## src/rtl/demux_mto2m.sv

```systemverilog
// Row-serial board loader: collects N rows of N W-bit tiles into a shadow buffer,
// then commits the whole board atomically into bank 0 or bank 1.
module demux_mto2m #(
    parameter int W = 12,
    parameter int N = 4
) (
    input  logic                          clk,
    input  logic                          rst_n,
    input  logic                          in_valid_i,
    output logic                          in_ready_o,
    input  logic [N-1:0][W-1:0]           in_row_i,
    input  logic                          s_i,
    input  logic                          abort_i,
    output logic [N-1:0][N-1:0][W-1:0]    m0_o,
    output logic [N-1:0][N-1:0][W-1:0]    m1_o,
    output logic                          done0_o,
    output logic                          done1_o,
    output logic                          busy_o
);
    localparam int CW = (N > 1) ? $clog2(N) : 1;

    typedef enum logic [1:0] {IDLE, LOAD, COMMIT} state_t;

    state_t                        state_q, state_d;
    logic [CW-1:0]                 row_cnt_q, row_cnt_d;
    logic                          bank_q, bank_d;
    logic                          done0_q, done0_d;
    logic                          done1_q, done1_d;
    logic                          commit;
    logic                          accept;
    logic [N-1:0][W-1:0]           shadow_q [N];
    logic [N-1:0][N-1:0][W-1:0]    m0_q, m1_q;

    assign in_ready_o = (state_q != COMMIT);
    // abort outranks in_valid, so a beat presented alongside it is dropped
    assign accept     = in_valid_i && in_ready_o && !abort_i;

    always_comb begin
        state_d   = state_q;
        row_cnt_d = row_cnt_q;
        bank_d    = bank_q;
        done0_d   = 1'b0;
        done1_d   = 1'b0;
        commit    = 1'b0;
        if (abort_i) begin
            state_d   = IDLE;
            row_cnt_d = '0;
        end else begin
            case (state_q)
                IDLE: begin
                    if (accept) begin
                        bank_d    = s_i;
                        row_cnt_d = CW'(1);
                        state_d   = LOAD;
                    end
                end
                LOAD: begin
                    if (accept) begin
                        row_cnt_d = row_cnt_q + 1'b1;
                        if (row_cnt_q == CW'(N - 1)) begin
                            state_d = COMMIT;
                        end
                    end
                end
                COMMIT: begin
                    commit    = 1'b1;
                    done0_d   = !bank_q;
                    done1_d   = bank_q;
                    row_cnt_d = '0;
                    state_d   = IDLE;
                end
                default: begin
                    state_d   = IDLE;
                    row_cnt_d = '0;
                end
            endcase
        end
    end

    always_ff @(posedge clk or negedge rst_n) begin
        if (!rst_n) begin
            state_q   <= IDLE;
            row_cnt_q <= '0;
            bank_q    <= 1'b0;
            done0_q   <= 1'b0;
            done1_q   <= 1'b0;
        end else begin
            state_q   <= state_d;
            row_cnt_q <= row_cnt_d;
            bank_q    <= bank_d;
            done0_q   <= done0_d;
            done1_q   <= done1_d;
        end
    end

    // row_cnt_q is zero in IDLE, so the first beat lands in row 0 too
    genvar gi;
    generate
        for (gi = 0; gi < N; gi++) begin : g_shadow
            always_ff @(posedge clk or negedge rst_n) begin
                if (!rst_n) begin
                    shadow_q[gi] <= '0;
                end else if (accept && (row_cnt_q == CW'(gi))) begin
                    shadow_q[gi] <= in_row_i;
                end
            end
        end
    endgenerate

    always_ff @(posedge clk or negedge rst_n) begin
        if (!rst_n) begin
            m0_q <= '0;
            m1_q <= '0;
        end else if (commit) begin
            for (int r = 0; r < N; r++) begin
                if (bank_q) begin
                    m1_q[r] <= shadow_q[r];
                end else begin
                    m0_q[r] <= shadow_q[r];
                end
            end
        end
    end

    assign m0_o    = m0_q;
    assign m1_o    = m1_q;
    assign done0_o = done0_q;
    assign done1_o = done1_q;
    assign busy_o  = (state_q != IDLE);

endmodule

```

## config.mk

```make
export PLATFORM = ihp-sg13g2
export DESIGN_NAME = demux_mto2m
export DESIGN_NICKNAME = d
export VERILOG_FILES = /design/src/rtl/demux_mto2m.sv
export SDC_FILE = /design/constraint.sdc
export NUM_CORES = 1
export LEC_CHECK = 0
export BUFFER_PORTS_ARGS = -buffer_cell sg13g2_buf_1
export CAP_MARGIN = 20
export CELL_PAD_IN_SITES_DETAIL_PLACEMENT = 1
export CELL_PAD_IN_SITES_GLOBAL_PLACEMENT = 1
export CORE_MARGIN = 22
export CORE_UTILIZATION = 43
export CTS_CLUSTER_DIAMETER = 50
export DETAILED_ROUTE_END_ITERATION = 7
export PLACE_DENSITY_LB_ADDON = 0.1
export SKIP_LAST_GASP = 1
export SLEW_MARGIN = 10
export SYNTH_ARGS = -nofsm -noshare
export SYNTH_HDL_FRONTEND = slang
export SYNTH_SLANG_ARGS = --single-unit
```

## constraint.sdc

```tcl
create_clock -name clk -period 1.1 [get_ports clk]
set_input_delay 0.33 -clock clk [delete_from_list [all_inputs] [get_ports clk]]
set_output_delay 0.33 -clock clk [all_outputs]
set_load 0.01 [all_outputs]
```

==> summary.txt, run 1 <==
STA
  – Setup Skew: ~0.0093 ns
  – Minimum clock period: 1.38 ns
  – F_max: approximately 730 MHz
  – Final worst setup slack: -0.277 ns
  – Final Cycle Share: 125%
  – Slew HR: 91.0%
  – Max-fanout violation count: 1
  – Unrepaired setup endpoints after global routing: yes
  – Final count of pins violating max slew: 0
  – Final Hold Fails: 0
  – Setup Viol. Count Final: 489
  – Worst-Margin Slew: 0.227 ns

Final layout
  – Sequential cell area: 0.0288 mm^2
  – Fraction of layout cells with a size suffix above 1: approximately a third
  – Fillers: 4,693
  – Antenna diodes: 0
  – Area occupied by multi-input gates: 0.0107 mm^2
  – Synth-to-Final Area Change: 44.8%
  – Final non-filler cell total: 2,217
  – Nets: between 2,000 and 2,500
  – Finished Cell Area: about 0.059 mm^2
  – Final core occ: 62.8%

Power
  – Final Total Pwr: 57.1 mW
  – Comb pwr share: 3.2%
  – Internal power: 48.2 mW
  – Peak supply drop: between 10,000 and 15,000 uV
  – Part of the power in registers: 54.9%
  – Sw power: between 8 and 9 mW
  – Lkg Pwr: between 2000 and 3000 nW
  – Sw Share: 15.7%
  – Pwr Density: 962 mW/mm^2
  – Clock power frac: 41.9%

Worst setup path
  – Most used cell along the critical path: buf_16
  – Crit end category: flip-flop
  – Slowest cell on crit path: dfrbpq_2
  – Crit path max-delay family: buffers and inverters
  – Cell breakdown of the critical path: nor2b_2 -> inv_2 -> buf_2 -> nor3_2 -> buf_2 -> buf_16 -> buf_16 -> buf_16 -> buf_16 -> buf_1 -> mux2_1
  – WP buf/inv: 8
  – Arr. time, crit path: 1.59 ns
  – Crit path largest cell delay: 0.19 ns
  – Crit Path Max Fanout: 7
  – CP required: 1.32 ns
  – Setup Crit Path Kind: flip-flop to flip-flop
  – Crit path launch type: flip-flop

GRT
  – Initial antenna violation count: 0
  – GRT Util Overall: under 10%
  – Vias in the first global route: 15,132
  – First-pass GRT wire length: 131,000 um
  – Largest net degree at the start of global routing: 17
  – Global route overflow: 0

Run
  – Max Cap Violations: 0

Synthesis
  – Post-Syn Area: 0.0410 mm^2
  – Synthesized instance count: between 1,000 and 1,500
  – Synth warnings: 1
  – Seq cells post-synth: between 500 and 600
  – Top cell type's share of synthesized area: between 60% and 70%
  – Top cell type by total area after synthesis: dfrbpq_1
  – Netlist cell types: 25
  – Most used flip-flop cell after synthesis: dfrbpq_1
  – Top-count cell post-synth: dfrbpq_1
  – Sequential share of the synthesized area: 69.6%
  – Synth cell count leaders: dfrbpq_1 (583), mux2_1 (577), buf_8 (40), buf_2 (16), buf_16 (12)
  – Mapped Nets: around 1,300
  – Area contributors post-synth: dfrbpq_1 (70%), mux2_1 (26%), buf_8 (2.3%)
  – Mapped Avg Cell Area: 32.5 um^2

Detailed routing
  – Via count: 13,246
  – DR vias/cell: 5.97
  – DR iter-0 viols: approximately 450
  – Antenna Nets Post-Route: 0
  – DRT Pass-1 Iters: 4
  – DRT Wirelength: 94,900 um
  – Post-route DRC: 0
  – Routed WL per cell: 42.8 um

Die
  – Row count: between 80 and 90
  – Core area: 0.0945 mm^2
  – IO Count: 441
  – Die width: 353 um
  – Die Area: 0.124 mm^2
  – N_taps: 0
  – Die height: between 300 and 400 um
  – Initial Utilization: 43.4%

CTS
  – Clk slew on worst S/H paths: 0.03 ns
  – H-tree levels: 4
  – CTS Buf Count: about 110
  – CTS max path bufs: 3
  – Clock sink total: 583
  – # hold bufs at CTS: 0
  – Worst skew pair latency: 0.35 ns
  – CTS tree: done
  – Root Driver: buf_16

Placement
  – Placement Cell Area: roughly 0.047 mm^2
  – Post-Place Cells: 1,893
  – Setup WS pre-CTS: -0.411 ns
  – PortBufs: 440
  – Post-DP HPWL: roughly 69,000 um
  – Gpl congestion: 0.597

Outcome
  – Status: complete, but fails checks
  – Failing checks: fanout limit, setup timing

Worst hold path
  – Worst hold path type: input port to flip-flop
==> registers in the layout (all words and copies together) (netlist names) <==
| name | cells |
|---|---|
| m0_o | 192 |
| m1_o | 192 |
| shadow_q | 192 |
| row_cnt_q | 2 |
| state_q | 2 |
| bank_q | 1 |
| done0_o | 1 |
| done1_o | 1 |
==> cells in the final DEF, fill, tap and decap left out <==
master,count
buf_8,216
a221oi_1,1
nor2b_1,3
and2_1,1
or2_2,1
buf_1,425
nand2_1,1
buf_2,100
buf_16,224
buf_4,20
dfrbpq_2,116
dfrbpq_1,467
nand2b_1,1
o21ai_1,2
mux2_1,577
nor4_1,1
nand3b_1,2
or4_1,1
inv_4,9
a21oi_1,1
nand4_1,1
inv_1,21
nor4_2,1
nor3_1,3
nor2b_2,1
nor3_2,2
inv_2,18
nor2_1,1
==> kinds of logic after synthesis <==
family	share of synthesized area, %
mux	25.5
buf+inv	4.18
simple gates	0.549
flops	69.6
compound gates	0.102
==> per-stage QoR <==
| step | TNS, ns | hold slack (ns) |
|---|---|---|
| finish | -57.64 | 0.209 |
| global route | -91.35 | 0.175 |
| CTS | -27.81 | 0.167 |
| detailed placement | -113.07 | 0.308 |
| global placement | -100.59 | 0.307 |
| floorplan | -8.11 | 0.309 |
==> path summary, 6_finish.rpt <==
check	start	endpoint	slack, ns	cells past startpoint
worst max-delay path	state_q[1]$_DFFE_PN0P_	m0_o[70]$_DFFE_PN0P_	-0.28	11
worst min-delay path	s_i	bank_q$_DFFE_PN0P_	0.21	2
worst max register to register	state_q[1]$_DFFE_PN0P_	m0_o[70]$_DFFE_PN0P_	-0.28	11
worst min register to register	m0_o[29]$_DFFE_PN0P_	m0_o[29]$_DFFE_PN0P_	0.31	1
max in group asynchronous	rst_n	m0_o[134]$_DFFE_PN0P_	0.33	5
min in group asynchronous	rst_n	shadow_q[36]$_DFFE_PN0P_	0.41	3
==> power groups by stage <==
stage	Sequential, mW	Clock [mW]	Combinational [mW]
floorplan	31.1	0	0.837
global placement	31.5	0	1.67
detailed placement	31.5	0	1.71
CTS	31.3	24.0	1.76
global route	31.5	24.9	1.99
finish	31.3	23.9	1.84
==> per-layer routing <==
metal	part of all wire (%)	wire (um)	vias to the layer above	GRT usage, %
Metal5	0	0	-	0
Metal4	0.17	161	0	0
Metal3	51	48500	42	17.9
Metal2	49	46300	6330	19.4
Metal1	-	-	6874	-
==> worst reg2reg max path, stage by stage (launching register included) <==
cell and delay [ns]:
dfrbpq_2 0.19, nor2b_2 0.13, inv_2 0.06, buf_2 0.09, nor3_2 0.12, buf_2 0.12, buf_16 0.09, buf_16 0.07
buf_16 0.07, buf_16 0.07, buf_1 0.08, mux2_1 0.17
==> final cells by class <==
| class | instances | area share [%] |
|---|---|---|
| Clock buffer | 132 | 9.50 |
| Inverter | 4 | 0.0489 |
| Multi-Input combinational cell | 601 | 18.1 |
| Sequential cell | 583 | 48.4 |
| Clock inverter | 44 | 0.529 |
| Timing Repair Buffer | 853 | 23.4 |
==> timing repair <==
action                                  4_1_cts  5_1_grt
cloned                                        0        0
setup buffers                                30      130
endpoints found under the setup margin      322      618
hold endpoints to repair                      0        0
resized for setup                           139      498
pin swaps                                     3        4
Note: power is estimated with default switching activity, not from simulation.
==> run 2: changes to the inputs <==
Settings changed: RECOVER_POWER set to 100.
==> summary.txt, run 2 (same netlist as run 1, synthesis figures left out) <==
Outcome
  – Status: complete, but fails checks
  – Failing checks: fanout limit, setup timing

GRT
  – Initial antenna violation count: 0
  – First-pass GRT wire length: approximately 130,000 um
  – Vias in the first global route: approximately 15,000
  – Global route overflow: 0
  – GRT Util Overall: 9.33%
  – Largest net degree at the start of global routing: 17

Worst setup path
  – Most used cell along the critical path: buf_16
  – Slowest cell on crit path: dfrbpq_2
  – Arr. time, crit path: 1.59 ns
  – Crit path largest cell delay: 0.19 ns
  – CP required: 1.32 ns
  – Crit end category: flip-flop
  – FF-to-FF setup slack: -0.28 ns
  – Reg2reg start: state_q[1]$_DFFE_PN0P_
  – Path depth of the worst reg2reg path: 11
  – Setup Crit Path Kind: flip-flop to flip-flop
  – Reg2Reg Capture Point: m0_o[70]$_DFFE_PN0P_
  – Crit Path Max Fanout: 7
  – Cell breakdown of the critical path: nor2b_2 -> inv_2 -> buf_2 -> nor3_2 -> buf_2 -> buf_16 -> buf_16 -> buf_16 -> buf_16 -> buf_1 -> mux2_1
  – Crit path launch type: flip-flop

Worst hold path
  – Min-delay src: s_i
  – WHS Endpoint: bank_q$_DFFE_PN0P_
  – Worst hold path type: input port to flip-flop
  – Hold Crit Depth: 2

CTS
  – CTS max path bufs: 3
  – Clock sink total: 583
  – H-tree levels: 4
  – Root Driver: buf_16
  – Clk slew on worst S/H paths: around 0.03 ns
  – Worst skew pair latency: 0.35 ns
  – CTS tree: done
  – # hold bufs at CTS: 0
  – CTS Buf Count: 113

Final layout
  – Synth-to-Final Area Change: 42.9%
  – Fraction of layout cells with a size suffix above 1: 29.8%
  – Most common cell after layout, fill and taps aside: mux2_1
  – Finished Cell Area: 0.0586 mm^2
  – Final non-filler cell total: 2,217
  – Nets: ~2,200
  – Commonest non-fill, non-tap cells in the layout: mux2_1 (577), buf_1 (473), dfrbpq_1 (467)
  – Final core occ: 62.0%
  – Antenna diodes: 0

Die
  – Die height: 353 um
  – Die width: 353 um
  – Die Area: 0.124 mm^2
  – Row count: about 80
  – N_taps: 0
  – Initial Utilization: about 43%
  – Core area: 0.0945 mm^2
  – IO Count: 441

Detailed routing
  – DRT Pass-1 Iters: 4
  – DR iter-0 viols: 420
  – DR vias/cell: approximately 6
  – Via count: between 10,000 and 15,000
  – Post-route DRC: 0
  – DRT Wirelength: between 90,000 and 100,000 um
  – Antenna Nets Post-Route: 0
  – Routed WL per cell: between 40 and 50 um

STA
  – Unrepaired setup endpoints after global routing: yes
  – Minimum clock period: about 1.4 ns
  – Slew HR: 87.5%
  – Setup Viol. Count Final: 529
  – Final Cycle Share: 125%
  – Worst-Margin Slew: 0.315 ns
  – Setup Skew: 0.00989 ns
  – Final count of pins violating max slew: 0
  – F_max: 727 MHz
  – Final worst setup slack: -0.276 ns
  – Max-fanout violation count: 1
  – Hold Slack: 0.208 ns
  – Setup TNS: -59.28 ns
  – Final Hold Fails: 0

Placement
  – Post-Place Cells: roughly 1,900
  – Setup WS pre-CTS: -0.411 ns
  – Post-DP HPWL: 69,200 um
  – Gpl congestion: 0.597
  – PortBufs: 440
  – Placement Cell Area: 0.0470 mm^2

Power
  – Lkg Pwr: between 2000 and 3000 nW
  – Sw Share: 15.6%
  – Peak supply drop: 11,300 uV
  – Internal power: 48.0 mW
  – Pwr Density: 971 mW/mm^2
  – Sw power: 8.90 mW
  – Clock power frac: 42.0%
  – Part of the power in registers: 55.0%
  – Comb pwr share: 3.0%
  – Final Total Pwr: 56.9 mW

Run
  – Max Cap Violations: 0
run 2: cell types whose count changed in the layout (fill, tap and decap cells not counted):
cell    delta
buf_1     +48
buf_8     -34
buf_4      -8
buf_16     -4
buf_2      -2
run 2: cell type report:
cell class	count	area [um^2]
multi-input combinational	601	10700
sequential	583	28800
fill	4761	35900
clock buffer	132	5640
timing repair buffer	853	13100
clock inverter	44	314
inverter	4	29.0
run 2: worst max-delay path by stage:
stage               cells after the start              startpoint                   endpoint
floorplan                               8              in_valid_i  shadow_q[144]$_DFFE_PN0P_
global placement                        6              in_valid_i  shadow_q[107]$_DFFE_PN0P_
detailed placement                      6              in_valid_i  shadow_q[107]$_DFFE_PN0P_
CTS                                     3  state_q[0]$_DFFE_PN0P_                     busy_o
global route                           11  state_q[1]$_DFFE_PN0P_       m0_o[70]$_DFFE_PN0P_
finish                                 11  state_q[1]$_DFFE_PN0P_       m0_o[70]$_DFFE_PN0P_
run 2: power by group through the flow:
stage | clock [mW] | combinational (mW) | sequential [mW]
after floorplan | 0 | 0.837 | 31.1
after global placement | 0 | 1.67 | 31.5
after detailed placement | 0 | 1.71 | 31.5
after CTS | 24.0 | 1.76 | 31.3
after global routing | 24.9 | 1.83 | 31.5
final | 23.9 | 1.69 | 31.3
run 2: routing by layer:
layer   vias to the layer above  global-route usage (%)  wire (um)
Metal2                     6333                    19.4      46200
Metal4                        0                       0        243
Metal5                        -                       0          0
Metal3                       57                    17.9      48500
Metal1                     6871                       -          -
run 2: worst max-delay path: cells and delay by family, from the launching register on:
family	cells	cell delay (ns)
buf+inv	8	0.65
flops	1	0.19
mux	1	0.17
simple gates	2	0.25
run 2: what timing repair did:
item	4_1_cts	5_1_grt
endpoints found under the setup margin	322	618
setup buffers	30	130
endpoints found under the hold margin	0	0
pin swaps	3	4
gates cloned	0	0
gates resized for setup	139	498
==> run 3: changes to the inputs <==
Settings changed: GPL_TIMING_DRIVEN set to 0.
==> summary.txt, run 3 (same netlist as run 1, synthesis figures left out) <==
Final layout
  – Antenna diodes: 0
  – Nets: 2,119
  – Most common cell after layout, fill and taps aside: dfrbpq_1
  – Final non-filler cell total: 2,121
  – Commonest non-fill, non-tap cells in the layout: dfrbpq_1 (579), mux2_1 (577), buf_1 (554)
  – Fraction of layout cells with a size suffix above 1: 17.5%
  – Synth-to-Final Area Change: 38.4%

Worst hold path
  – Min-delay src: abort_i
  – WHS Endpoint: row_cnt_q[1]$_DFFE_PN0P_
  – Hold Crit Depth: 2
  – Worst hold path type: input port to flip-flop

STA
  – Max-fanout violation count: 1
  – Final Hold Fails: 0
  – Setup Viol. Count Final: between 700 and 800
  – Final Cycle Share: 118%
  – Setup TNS: -78.43 ns
  – Setup Skew: roughly 0.01 ns
  – F_max: 767 MHz
  – Final count of pins violating max slew: 0
  – Unrepaired setup endpoints after global routing: yes
  – Minimum clock period: roughly 1.3 ns
  – Slew HR: 89.7%
  – Worst-Margin Slew: between 0.2 and 0.3 ns
  – Final worst setup slack: -0.203 ns

Placement
  – Gpl congestion: 0.594
  – PortBufs: 439
  – Post-Place Cells: 1,863
  – Post-DP HPWL: 73,700 um

Die
  – Row count: 81
  – N_taps: 0
  – IO Count: 441
  – Die height: 353 um
  – Initial Utilization: 43.4%
  – Core area: around 0.094 mm^2
  – Die Area: roughly 0.12 mm^2
  – Die width: 353 um

Detailed routing
  – Via count: 13,144
  – Routed WL per cell: 46.2 um
  – DRT Pass-1 Iters: 4
  – DR vias/cell: 6.20
  – DR iter-0 viols: 395
  – DRT Wirelength: just under 100,000 um
  – Metal2 WL: 47,600 um
  – Antenna Nets Post-Route: 0
  – WL Metal3: 50,000 um
  – Post-route DRC: 0
  – Top routing layer used: Metal5
  – Metal4 WL: 384 um

Worst setup path
  – Path depth of the worst reg2reg path: 10
  – FF-to-FF setup slack: -0.20 ns
  – Reg2Reg Capture Point: m1_o[27]$_DFFE_PN0P_
  – Crit Path Max Fanout: 8
  – Reg2reg start: state_q[1]$_DFFE_PN0P_
  – Crit end category: flip-flop
  – Setup Crit Path Kind: flip-flop to flip-flop
  – CP required: about 1.3 ns
  – Crit path launch type: flip-flop
  – Arr. time, crit path: 1.53 ns

Power
  – Sw Share: about 15%
  – Clock power frac: 42.1%
  – Lkg Pwr: ~2800 nW
  – Pwr Density: 997 mW/mm^2
  – Sw power: slightly below 9 mW
  – Internal power: 47.9 mW
  – Comb pwr share: between 2 and 3%
  – Part of the power in registers: 55.0%
  – Peak supply drop: 14,900 uV

CTS
  – H-tree levels: 4
  – Root Driver: buf_16
  – # hold bufs at CTS: 0
  – CTS Buf Count: 110
  – Worst skew pair latency: 0.35 ns
  – Clock sink total: 583
  – Clk slew on worst S/H paths: ~0.02 ns
  – CTS tree: done
  – CTS max path bufs: 3

GRT
  – Vias in the first global route: 15,357
  – First-pass GRT wire length: roughly 140,000 um
  – Global route overflow: 0
  – GRT Util Overall: 10.2%
  – Largest net degree at the start of global routing: 17
  – Initial antenna violation count: 0

Outcome
  – Failing checks: fanout limit, setup timing
  – Status: complete, but fails checks

Run
  – Max Cap Violations: 0
==> run 3: layout make-up <==
class                           instances  area (um^2)
Buffer                                 62         2310
Clock buffer                          130         5640
Clock inverter                         37          261
Fill cell                            4802        37700
Inverter                                4         29.0
Multi-Input combinational cell        601        10700
Sequential cell                       583        28600
Timing Repair Buffer                  704         9230
==> run 3: layer usage <==
layer   vias to the layer above  GRT usage, %
Metal5                        -             0
Metal4                        4             0
Metal3                       56          18.5
Metal2                     6401          22.5
Metal1                     6683             -
==> run 3: worst max-delay path by stage <==
stage	startpoint	to	slack (ns)
floorplan	in_valid_i	shadow_q[144]$_DFFE_PN0P_	-0.08
global placement	rst_n	m0_o[142]$_DFFE_PN0P_	-13.13
detailed placement	state_q[1]$_DFFE_PN0P_	m0_o[108]$_DFFE_PN0P_	-1.35
CTS	state_q[1]$_DFFE_PN0P_	shadow_q[24]$_DFFE_PN0P_	-0.20
global route	state_q[1]$_DFFE_PN0P_	m0_o[130]$_DFFE_PN0P_	-0.27
finish	state_q[1]$_DFFE_PN0P_	m1_o[27]$_DFFE_PN0P_	-0.20
==> run 3: worst max-delay path, cell delays in order, from the launching register on <==
cell and delay (ns):
dfrbpq_2 0.18, nor2b_2 0.15, nand3b_1 0.12, buf_4 0.12
buf_16 0.08, buf_16 0.09, buf_1 0.09, buf_8 0.08
buf_16 0.07, buf_16 0.08, mux2_1 0.13
==> run 3: power by group through the flow <==
stage	clock, mW	sequential, mW	combinational (mW)
after floorplan	0	31.1	0.837
after global placement	0	32.2	1.31
after detailed placement	0	31.4	1.52
after CTS	23.9	31.2	1.63
after global routing	24.8	31.3	1.78
final	23.8	31.2	1.63
==> run 3: stage by stage <==
stage	utilization (%)	hold slack [ns]	worst slack (ns)	total power, mW	instance area, um^2
global placement	47.0	0.307	-13.13	33.6	44400
detailed placement	48.3	0.308	-1.35	32.9	45600
finish	60.1	0.177	-0.203	56.6	56800
CTS	59.8	0.119	-0.201	56.7	56500
floorplan	-	0.309	-0.0801	32.0	41200
global route	60.1	0.132	-0.265	57.9	56800
==> run 3: timing repair <==
item                       4_1_cts  5_1_grt
pin swaps                        6        4
setup buffers                   90       17
resized for setup              386       21
setup endpoints to repair      884      740
